[src/rtl/sub_sat_stage_32bit_signed_pkg.sv]
// Shared widths, saturation limits and buffer-state encoding for the
// saturating subtract output stage.
package sub_stage_pkg;

  localparam int unsigned DATA_W = 32;

  localparam logic [DATA_W-1:0] SAT_MAX = 32'h7FFF_FFFF;
  localparam logic [DATA_W-1:0] SAT_MIN = 32'h8000_0000;

  typedef enum logic [1:0] {
    BUF_EMPTY = 2'd0,
    BUF_ONE   = 2'd1,
    BUF_FULL  = 2'd2
  } buf_state_t;

  // A stored word and its clamp flag travel together through the buffer.
  typedef struct packed {
    logic [DATA_W-1:0] data;
    logic              sat;
  } stage_word_t;

endpackage

[src/rtl/sub_sat_stage_32bit_signed_clamp.sv]
// Combinational clamp: an overflowed wrapped difference has the wrong sign,
// so the saturation rail is chosen opposite to the observed sign bit.
module sub_sat_clamp
  import sub_stage_pkg::*;
(
  input  logic [DATA_W-1:0] in_diff,
  input  logic              in_ovf,
  input  logic              sat_en,
  output logic [DATA_W-1:0] data,
  output logic              sat
);

  always_comb begin
    data = in_diff;
    sat  = 1'b0;
    if (sat_en && in_ovf) begin
      data = in_diff[DATA_W-1] ? SAT_MAX : SAT_MIN;
      sat  = 1'b1;
    end
  end

endmodule

[src/rtl/sub_sat_stage_32bit_signed.sv]
// Two-entry skid buffer with saturation applied at acceptance, plus a
// saturating overflow event counter and sticky flag.
module sub_sat_stage_32bit_signed
  import sub_stage_pkg::*;
#(
  parameter int CNT_W = 16
) (
  input  logic              clk,
  input  logic              rst,
  input  logic              in_valid,
  output logic              in_ready,
  input  logic [DATA_W-1:0] in_diff,
  input  logic              in_ovf,
  input  logic              sat_en,
  input  logic              cnt_clr,
  output logic              out_valid,
  input  logic              out_ready,
  output logic [DATA_W-1:0] out_data,
  output logic              out_sat,
  output logic              ovf_sticky,
  output logic [CNT_W-1:0]  ovf_count
);

  localparam logic [CNT_W-1:0] CNT_MAX = {CNT_W{1'b1}};

  buf_state_t  state_q, state_d;
  stage_word_t main_q, main_d;
  stage_word_t skid_q, skid_d;
  logic        in_ready_q, in_ready_d;
  logic        out_valid_q, out_valid_d;
  logic [CNT_W-1:0] ovf_count_q, ovf_count_d;
  logic        ovf_sticky_q, ovf_sticky_d;

  stage_word_t clamp_word;
  logic        in_xfer;
  logic        out_xfer;

  sub_sat_clamp u_clamp (
    .in_diff (in_diff),
    .in_ovf  (in_ovf),
    .sat_en  (sat_en),
    .data    (clamp_word.data),
    .sat     (clamp_word.sat)
  );

  assign in_xfer  = in_valid && in_ready_q;
  assign out_xfer = out_valid_q && out_ready;

  always_comb begin
    state_d = state_q;
    main_d  = main_q;
    skid_d  = skid_q;
    unique case (state_q)
      BUF_EMPTY: begin
        if (in_xfer) begin
          main_d  = clamp_word;
          state_d = BUF_ONE;
        end
      end
      BUF_ONE: begin
        if (in_xfer && out_xfer) begin
          main_d = clamp_word;
        end else if (in_xfer) begin
          skid_d  = clamp_word;
          state_d = BUF_FULL;
        end else if (out_xfer) begin
          state_d = BUF_EMPTY;
        end
      end
      BUF_FULL: begin
        // in_ready is low here, so only the drain can happen.
        if (out_xfer) begin
          main_d  = skid_q;
          state_d = BUF_ONE;
        end
      end
      default: state_d = BUF_EMPTY;
    endcase
    in_ready_d  = (state_d != BUF_FULL);
    out_valid_d = (state_d != BUF_EMPTY);
  end

  // Clear takes priority but still counts a same-cycle overflowed word.
  always_comb begin
    ovf_count_d  = ovf_count_q;
    ovf_sticky_d = ovf_sticky_q;
    if (cnt_clr) begin
      ovf_count_d  = (in_xfer && in_ovf) ? CNT_W'(1) : '0;
      ovf_sticky_d = in_xfer && in_ovf;
    end else if (in_xfer && in_ovf) begin
      ovf_sticky_d = 1'b1;
      if (ovf_count_q != CNT_MAX) begin
        ovf_count_d = ovf_count_q + CNT_W'(1);
      end
    end
  end

  always_ff @(posedge clk or posedge rst) begin
    if (rst) begin
      state_q      <= BUF_EMPTY;
      main_q       <= '0;
      skid_q       <= '0;
      in_ready_q   <= 1'b1;
      out_valid_q  <= 1'b0;
      ovf_count_q  <= '0;
      ovf_sticky_q <= 1'b0;
    end else begin
      state_q      <= state_d;
      main_q       <= main_d;
      skid_q       <= skid_d;
      in_ready_q   <= in_ready_d;
      out_valid_q  <= out_valid_d;
      ovf_count_q  <= ovf_count_d;
      ovf_sticky_q <= ovf_sticky_d;
    end
  end

  assign in_ready   = in_ready_q;
  assign out_valid  = out_valid_q;
  assign out_data   = main_q.data;
  assign out_sat    = main_q.sat;
  assign ovf_count  = ovf_count_q;
  assign ovf_sticky = ovf_sticky_q;

endmodule

[config.mk]
export PLATFORM = asap7
export DESIGN_NAME = sub_sat_stage_32bit_signed
export DESIGN_NICKNAME = d
export VERILOG_FILES = /design/src/rtl/sub_sat_stage_32bit_signed_pkg.sv /design/src/rtl/sub_sat_stage_32bit_signed_clamp.sv /design/src/rtl/sub_sat_stage_32bit_signed.sv
export SDC_FILE = /design/constraint.sdc
export NUM_CORES = 1
export LEC_CHECK = 0
export ABC_CLOCK_PERIOD_IN_PS = 892
export BUFFER_PORTS_ARGS = -buffer_cell BUFx2_ASAP7_75t_R
export CAP_MARGIN = 30
export CORE_MARGIN = 1.2
export CORE_UTILIZATION = 40
export CORNER = TC
export DETAILED_ROUTE_END_ITERATION = 8
export PLACE_DENSITY = 0.63
export SLEW_MARGIN = 20
export SYNTH_ARGS = -nofsm -noshare
export SYNTH_HDL_FRONTEND = slang
export SYNTH_SLANG_ARGS = --single-unit
[constraint.sdc]
# times in ps, capacitances in fF
create_clock -name clk -period 892 [get_ports clk]
set_input_delay 89.2 -clock clk [delete_from_list [all_inputs] [get_ports clk]]
set_output_delay 89.2 -clock clk [all_outputs]
set_load 1 [all_outputs]
---- Yosys cells after proc, flatten, opt, wreduce, memory -nomap -nowiden ----
Index checks and enable logic that the tools add are counted.
storage, ports and cells
  register bits after elaboration ......... 87
  input bits .............................. 39
  output and inout port bits .............. 52
operators by class
  add/sub/neg operators ................... 1
  equality and inequality tests ........... 7
  mux-type cells .......................... 19
  bitwise logic cells ..................... 1
  reduce and logical (&&, ||, !) cells .... 13
operators by type and width
  kind                                           count
  2-to-1 mux 33 bit                              3
  one-hot mux 33 bit (3 select lines)            1
  2-to-1 mux 32 bit                              2
  2-to-1 mux 16 bit                              3
  adder 16 x 1 -> 16 bit, second input constant  1
  inequality test 16 bit, second input constant  1
  2-to-1 mux 2 bit                               5
  inequality test 2 bit, second input constant   4
  one-hot mux 2 bit (3 select lines)             1
  nonzero test 2 bit                             3
  logical AND 1 bit                              5
  2-to-1 mux 1 bit                               4
  AND reduction 4 bit                            1
  AND reduction 3 bit                            1
  nonzero test 3 bit                             1
  == test 2 x 1 -> 1 bit, second input constant  1
  == test 2 bit, second input constant           1
  zero test 2 bit                                1
  AND reduction 2 bit                            1
  inverter 1 bit                                 1

---- Longest topological paths before layout ----
Gate-level depths: netlist of the first run.
  depth after elaboration ................. 6
  gate-level depth with buffers ........... 7
  mapped depth without buffers ............ 5

---- Hierarchy ----
Synthesis of the first run repeated with hierarchy kept, for this count alone.
second synthesis, totals
  cell total of the unflattened synthesis .. 495
  area total of the unflattened synthesis .. 69.240 um^2
by module, submodules not included
  module                      times used  cells each  area each (um^2)  sequential area each (um^2)
  sub_sat_stage_32bit_signed  1           454         64.837            32.980
  sub_sat_clamp               1           41          4.403             0.000

---- Least setup slack after synthesis of the first run ----
No wires, ideal clock.
  path type ............................... input-to-reg
  start point ............................. in in_valid
  end point ............................... reg skid_q[32] (netlist bit)
  data arrival time ....................... 266.7 ps
  required time ........................... 873.2 ps
  setup slack ............................. 606.5 ps
  cell stages on the path ................. 7
  cells stage by stage .................... INVx1 > OR3x1 > OR3x1 > BUFx3 > BUFx3 > NAND2x1 > OA21x2
between the ends
  longest elaborated chain between the ends .. 4
ends and longest elaborated chain
  what                             RTL line                           source
  start, declared                  sub_sat_stage_32bit_signed.sv:10   input logic in_valid,
  logical AND 1 bit *              sub_sat_stage_32bit_signed.sv:46   assign in_xfer = in_valid && in_ready_q;
  logical AND 1 bit                sub_sat_stage_32bit_signed.sv:61   if (in_xfer && out_xfer) begin
  inverter 1 bit (no line)         -
  AND reduction 3 bit (no line) *  -
  end signal, assigned             sub_sat_stage_32bit_signed.sv:110  skid_q <= skid_d;
  end, declared                    sub_sat_stage_32bit_signed.sv:28   stage_word_t skid_q, skid_d;
Mark *: on every way between the ends. The rest lies on a longest branch, timed or not.
A chain may end at the register's enable or synchronous reset.

---- Worst setup path after layout of the first run ----
  start point ............................. reg out_valid_q, in the netlist out_valid
  end point ............................... reg main_q, in the netlist out_data[26]
between the ends
  longest elaborated chain between the ends .. 4
  elaborated cells between the ends (all ways) .. 5
ends and longest elaborated chain
  what                             RTL line                           source
  start, declared                  sub_sat_stage_32bit_signed.sv:30   logic out_valid_q, out_valid_d;
  start signal, assigned           sub_sat_stage_32bit_signed.sv:112  out_valid_q <= out_valid_d;
  logical AND 1 bit *              sub_sat_stage_32bit_signed.sv:47   assign out_xfer = out_valid_q && out_ready;
  logical AND 1 bit                sub_sat_stage_32bit_signed.sv:61
  inequality test 2 bit (no line)  -
  AND reduction 4 bit (no line) *  -
  end signal, assigned             sub_sat_stage_32bit_signed.sv:109  main_q <= main_d;
  end, declared                    sub_sat_stage_32bit_signed.sv:27   stage_word_t main_q, main_d;
Marked as above.

==> flow_metrics.env, run 1 <==
export IMPL_slowest_stage="NOR2x2"
export IMPL_crit_path_cell_trace="INVx1, AND2x2, AND4x1, BUFx6f, BUFx6f, NOR2x2, OAI21x1"
export IMPL_yosysSeqAreaShare_pct=48.22
export IMPL_nFillCells=923
export IMPL_drt_pre_antenna_iters=4
export IMPL_cp_required_ps=936
export IMPL_clkTransAtPathRegs_ps=27
export IMPL_cts_path_max_buffers=2
export IMPL_grt_max_degree=67
export IMPL_post_cts_repair_setup_buffers=0
export IMPL_numPortBuffers=90
export IMPL_p_leak_nw=53.69
export IMPL_netlist_area_um2=68.40
export IMPL_die_w_um=15.48
export IMPL_num_io_pins=91
export IMPL_post_cts_resized=0
export IMPL_finalCriticalPeriod_ps=376.8
export IMPL_pwr_share_comb_pct=44.2
export IMPL_cp_arrival_ps=421
export IMPL_wl_um=1461
export IMPL_hold_path_class="input port to flip-flop"
export IMPL_drv_cap=0
export IMPL_synth_cells=492
export IMPL_via_per_inst=6.518
export IMPL_dp_hpwl_um=1023
export IMPL_syn_to_final_growth_pct=19.55
export IMPL_worstSkewPairLatency_ps=65
export IMPL_wl_per_cell_um=1.935
export IMPL_grt_ovfl_total=0
export IMPL_htree_levels=3
export IMPL_swShare_pct=37.23
export IMPL_ys_flop_type="DFFASRHQNx1"
export IMPL_core_area_um2=165.1
export IMPL_setup_tns_ps=0
export IMPL_gp_congestion=0.5436
export IMPL_synthArstFlopShare_pct=100.0
export IMPL_initial_core_util_pct=41.41
export IMPL_regToRegSetupSlack_ps=515
export IMPL_cts_tree="built"
export IMPL_final_period_utilization_pct=42.24
export IMPL_multiInputGateArea_um2=30.12
export IMPL_grt_use_total_pct=7.491
export IMPL_p_switching_uw=184.3
export IMPL_antenna_cells=0
export IMPL_cp_common_cell="BUFx6f"
export IMPL_crit_path_max_fanout=33
export IMPL_peakVddDrop_mv=1.260
export IMPL_power_per_cell_area_nw_per_um2=6054
export IMPL_clock_sinks=87
export IMPL_ys_types=26
export IMPL_p_int_uw=310.7
export IMPL_antenna_left=0
export IMPL_rsz0062_at_grt="no"
export IMPL_ys_warn_count=1
export IMPL_setup_viol=0
export IMPL_layout_drive_gt1_share_pct=26.78
export IMPL_grt_pass1_wl_um=2358
export IMPL_finalCoreUtilization_pct=49.51
export IMPL_via_count=4921
export IMPL_clock_power_share_pct=14.5
export IMPL_dieArea_um2=239.5
export IMPL_drv_slew=0
export IMPL_cts_inserted_buffers=9
export IMPL_holdBufCountCts=0
export IMPL_drt_iter0_markers=181
export IMPL_crit_path_start_kind="flip-flop"
export IMPL_drc=0
export IMPL_slowest_delay_ps=76
export IMPL_slew_headroom_pct=24.30
export IMPL_ys_ff_latch=87
export IMPL_power_sequential_fraction_pct=41.3
export IMPL_outcome="completed"
export IMPL_fin_skew_ps=3.955
export IMPL_regArea_um2=32.98
export IMPL_avgSynthCellArea_um2=0.1390
export IMPL_max_freq_mhz=2654
export IMPL_hold_viol_final=0
export IMPL_nNetsFinal=695
export IMPL_die_y_um=15.48
export IMPL_grt_pass1_vias=4672
export IMPL_worst_pin_slew_ps=242.2
export IMPL_critical_path_class="flip-flop to flip-flop"
export IMPL_root_buffer="BUFx4"
export IMPL_cp_end_kind="flip-flop"
export IMPL_rows=47
==> worst max-delay path: cells and delay by family (launching register included) <==
family	cells	cell delay, ps
AO/OA/AOI/OAI	1	35
buffers and inverters	3	76
flip-flops	1	64
AND/OR/NAND/NOR	3	162
==> worst paths after layout <==
| check | endpoint | start | depth (start not counted) |
|---|---|---|---|
| hold / removal | ovf_count[15]$_DFFE_PP0P_ | cnt_clr | 2 |
| setup / recovery | out_data[26]$_DFFE_PP0P_ | out_valid$_DFF_PP0_ | 7 |
| hold reg to reg | ovf_count[15]$_DFFE_PP0P_ | ovf_count[15]$_DFFE_PP0P_ | 1 |
| setup reg to reg | out_data[26]$_DFFE_PP0P_ | out_valid$_DFF_PP0_ | 7 |
| min in group asynchronous | skid_q[17]$_DFFE_PP0P_ | rst | 2 |
| max in group asynchronous | in_ready$_DFF_PP1_ | rst | 3 |
==> state kept, by name, indices dropped and copies added, names as in the netlist <==
register and cells:
out_valid 1, out_data 32, in_ready 1, skid_q 33, ovf_count 16, ovf_sticky 1, state_q 2, out_sat 1
==> cells in the mapped netlist, drive strengths merged (2+ instances only) <==
cell type	number	area share [%]
NAND2	39	5.0
AND3	8	1.0
AND2	10	1.3
OA21	35	5.2
OR2	3	0.38
BUF	32	3.8
XNOR2	9	2.2
NOR2	37	4.8
OR5	2	0.34
OR4	10	1.6
AOI21	2	0.34
DFFASRHQN	87	48
AO21	71	9.1
AND4	2	0.30
OAI21	38	6.5
INV	61	3.9
NOR3	2	0.47
OR3	42	5.4
==> metal layers <==
metal | vias to the layer above | GRT usage (%) | wire length (um)
M1 | 1851 | - | -
M2 | 2755 | 17.69 | 589
M3 | 251 | 13.86 | 694
M4 | 64 | 2.224 | 111
M5 | 0 | 3.126 | 66
M6 | 0 | 0 | 0
M7 | - | 0 | 0
==> area by class of cell <==
type                    count  share of cell area (%)
inverters                  61                   3.299
tie cells                  87                   4.654
repair buffers             99                   9.415
well taps                  94                   3.352
multi-input cells         311                   36.84
flip-flops and latches     87                   40.34
clock inverters             4                  0.3923
clock buffers              12                   1.712
==> cell usage in the layout, fill, tap and decap left out, types with 4 or more instances in the layout <==
cell and instances:
OA21x2 35, TIEHIx1 87, AND3x1 7, OR3x1 42, BUFx2 91, NOR2x1 36, INVx1 60, AND2x2 10
OR4x1 6, OR4x2 4, BUFx6f 6, NAND2x1 39, AO21x1 71, XNOR2x2 6, DFFASRHQNx1 87, OAI21x1 38
BUFx4 9
==> stage by stage <==
step	cells	setup slack (ps)	cell area [um^2]	power (mW)	hold slack, ps
final	755	515.3	81.76	0.4950	37.88
after global routing	755	503.9	81.76	0.5155	33.73
after CTS	753	424.0	81.47	0.4970	35.09
after detailed placement	737	397.8	79.75	0.4263	61.13
after global placement	733	405.3	79.17	0.4209	60.63
after floorplan	578	470.6	72.16	0.3835	57.35
==> power groups by stage <==
| stage | sequential, mW | clock [mW] | combinational (mW) |
|---|---|---|---|
| after floorplan | 0.203 | 0 | 0.180 |
| after global placement | 0.208 | 0 | 0.213 |
| after detailed placement | 0.208 | 0 | 0.218 |
| after CTS | 0.205 | 0.0729 | 0.219 |
| after global routing | 0.208 | 0.0765 | 0.231 |
| final | 0.204 | 0.0718 | 0.219 |
==> cells by family (layout without fill, tap and decap cells) <==
group / after synthesis / count (layout) / synth area share (%)
and+or+nand+nor: 155 / 155 / 20.57
other: 1 / 87 / 0.06395
AOI/OAI and AO/OA: 147 / 147 / 21.30
xor gates and xnor gates: 9 / 9 / 2.174
DFF: 87 / 87 / 48.22
buffers and inverters: 93 / 176 / 7.674
Note: power is estimated with default switching activity, not from simulation.
==> run 2: changes to the inputs <==
--- a/config.mk
+++ b/config.mk
@@ -5,14 +5,14 @@
 export SDC_FILE = /design/constraint.sdc
 export NUM_CORES = 1
 export LEC_CHECK = 0
-export ABC_CLOCK_PERIOD_IN_PS = 892
+export ABC_CLOCK_PERIOD_IN_PS = 330
 export BUFFER_PORTS_ARGS = -buffer_cell BUFx2_ASAP7_75t_R
 export CAP_MARGIN = 30
 export CORE_MARGIN = 1.2
 export CORE_UTILIZATION = 40
 export CORNER = TC
 export DETAILED_ROUTE_END_ITERATION = 8
-export PLACE_DENSITY = 0.63
+export PLACE_DENSITY = 0.65
 export SLEW_MARGIN = 20
 export SYNTH_ARGS = -nofsm -noshare
 export SYNTH_HDL_FRONTEND = slang
==> constraint.sdc (replaced) <==
# times in ps, capacitances in fF
create_clock -name clk -period 330 [get_ports clk]
set_input_delay 33 -clock clk [delete_from_list [all_inputs] [get_ports clk]]
set_output_delay 33 -clock clk [all_outputs]
set_load 1 [all_outputs]
==> run 2 against run 1 <==
Clock-buffer cell count is the same; non-clock buffer count grew 9; global-route usage shrank 0.18 points; cell area grew 0.84%; first-iteration DRC count shrank 34%.
==> flow_metrics.env, run 2 (synthesis gave the netlist of run 1 again) <==
export IMPL_outcome="completed"
export IMPL_crit_path_max_fanout=54
export IMPL_final_area_um2=82.45
export IMPL_setup_tns_ps=0
export IMPL_worst_pin_slew_ps=143.3
export IMPL_num_io_pins=91
export IMPL_cts_path_max_buffers=2
export IMPL_cp_buffers_inverters=2
export IMPL_initial_core_util_pct=41.41
export IMPL_postPlaceCellArea_um2=80.51
export IMPL_min_from="out_ready"
export IMPL_dp_hpwl_um=1007
export IMPL_grt_pass1_vias=4583
export IMPL_dieArea_um2=239.5
export IMPL_antenna_cells=0
export IMPL_power_per_cell_area_nw_per_um2=16240
export IMPL_slowest_delay_ps=74
export IMPL_fin_cells=764
export IMPL_regToRegSetupSlack_ps=29
export IMPL_finalCriticalPeriod_ps=300.6
export IMPL_mostFrequentLayoutCells="BUFx2, DFFASRHQNx1, TIEHIx1"
export IMPL_slowest_stage="DFFASRHQNx1"
export IMPL_antenna_left=0
export IMPL_hold_depth=3
export IMPL_drv_slew=0
export IMPL_gp_congestion=0.5226
export IMPL_fin_ws_ps=29.42
export IMPL_hold_viol_final=0
export IMPL_fin_skew_ps=4.223
export IMPL_core_area_um2=165.1
export IMPL_p_leak_nw=54.54
export IMPL_pre_cts_ws_ps=41.71
export IMPL_post_cts_repair_setup_buffers=0
export IMPL_cp_end_kind="flip-flop"
export IMPL_root_buffer="BUFx4"
export IMPL_cp_required_ps=378
export IMPL_cp_common_cell="OR3x1"
export IMPL_grt_max_degree=55
export IMPL_rr_worst_depth=6
export IMPL_cts_tree="built"
export IMPL_power_mw=1.339
export IMPL_wl_um=1422
export IMPL_critical_path_class="flip-flop to flip-flop"
export IMPL_reg2reg_to="skid_q[9]$_DFFE_PP0P_"
export IMPL_via_per_inst=6.404
export IMPL_max_freq_mhz=3327
export IMPL_peakVddDrop_mv=3.583
export IMPL_grt_pass1_wl_um=2294
export IMPL_clock_sinks=87
export IMPL_crit_family="simple AND/OR/NAND/NOR gates"
export IMPL_layout_drive_gt1_share_pct=27.76
export IMPL_rows=47
export IMPL_hold_path_class="input port to flip-flop"
export IMPL_via_count=4893
export IMPL_worstSkewPairLatency_ps=65
export IMPL_finalCoreUtilization_pct=49.93
export IMPL_setup_viol=0
export IMPL_clkTransAtPathRegs_ps=26
export IMPL_cts_inserted_buffers=9
export IMPL_slew_headroom_pct=55.22
export IMPL_rsz0062_at_grt="no"
export IMPL_layout_commonest_cell="BUFx2"
export IMPL_drt_pre_antenna_iters=4
export IMPL_largest_reg_flops=33
export IMPL_wl_per_cell_um=1.861
export IMPL_whs_endpoint="state_q[1]$_DFF_PP0_"
export IMPL_syn_to_final_growth_pct=20.55
export IMPL_regMostFlops="skid_q"
export IMPL_post_cts_resized=0
export IMPL_cp_num_cells=6
export IMPL_drv_cap=0
export IMPL_r2r_start="state_q[1]$_DFF_PP0_"
export IMPL_die_w_um=15.48
export IMPL_drc=0
export IMPL_drt_iter0_markers=120
export IMPL_htree_levels=3
export IMPL_dp_cells=745
export IMPL_grt_ovfl_total=0
export IMPL_fin_worst_hold_slack_ps=6.606
export IMPL_grt_use_total_pct=7.311
export IMPL_crit_path_cell_trace="INVx1, OR3x1, OR3x1, BUFx6f, NAND2x1, OA21x2"
export IMPL_numPortBuffers=90
export IMPL_nNetsFinal=704
export IMPL_cp_arrival_ps=348
export IMPL_die_y_um=15.48
export IMPL_final_period_utilization_pct=91.08
export IMPL_crit_path_start_kind="flip-flop"
run 2: changes by cell type in the layout (fill, tap and decap cells not counted):
cell    change
BUFx3       +7
BUFx2       +3
BUFx6f      -1
run 2: worst max-delay path by stage:
stage	startpoint	to	slack, ps
after floorplan	ovf_count[0]$_DFFE_PP0P_	ovf_count[7]$_DFFE_PP0P_	45
after global placement	ovf_count[1]$_DFFE_PP0P_	ovf_count[7]$_DFFE_PP0P_	44
after detailed placement	ovf_count[1]$_DFFE_PP0P_	ovf_count[7]$_DFFE_PP0P_	42
after CTS	state_q[1]$_DFF_PP0_	skid_q[9]$_DFFE_PP0P_	37
after global routing	state_q[1]$_DFF_PP0_	skid_q[20]$_DFFE_PP0P_	22
final	state_q[1]$_DFF_PP0_	skid_q[9]$_DFFE_PP0P_	29
run 2: power by group:
part	internal, mW	switching, mW
clock network	0.0828	0.109
registers	0.467	0.0820
logic	0.293	0.304
run 2: area by class of cell:
class                      count  area [um^2]
multi-input combinational    311        30.12
sequential                    87        32.98
clock buffer                  12        1.400
clock inverter                 4       0.3208
inverter                      61        2.697
fill                         892        82.70
tie                           87        3.805
tap                           94        2.741
timing repair buffer         108        8.384
run 2: layer usage:
metal | GRT usage (%) | up-vias | wire, um
M2 | 17.11 | 2732 | 583
M6 | 0 | 0 | 0
M5 | 2.484 | 0 | 52
M1 | - | 1869 | -
M7 | 0 | - | 0
M4 | 2.111 | 60 | 103
M3 | 14.10 | 232 | 681
run 2: worst reg2reg max path, stage delays in order (launching register included):
cell,delay (ps)
DFFASRHQNx1,74
INVx1,26
OR3x1,40
OR3x1,38
BUFx6f,43
NAND2x1,38
OA21x2,25
run 2: what timing repair did:
action | in CTS | in global routing
endpoints found under the setup margin | 0 | 0
endpoints found under the hold margin | 45 | 0
hold buffers | 3 | 0
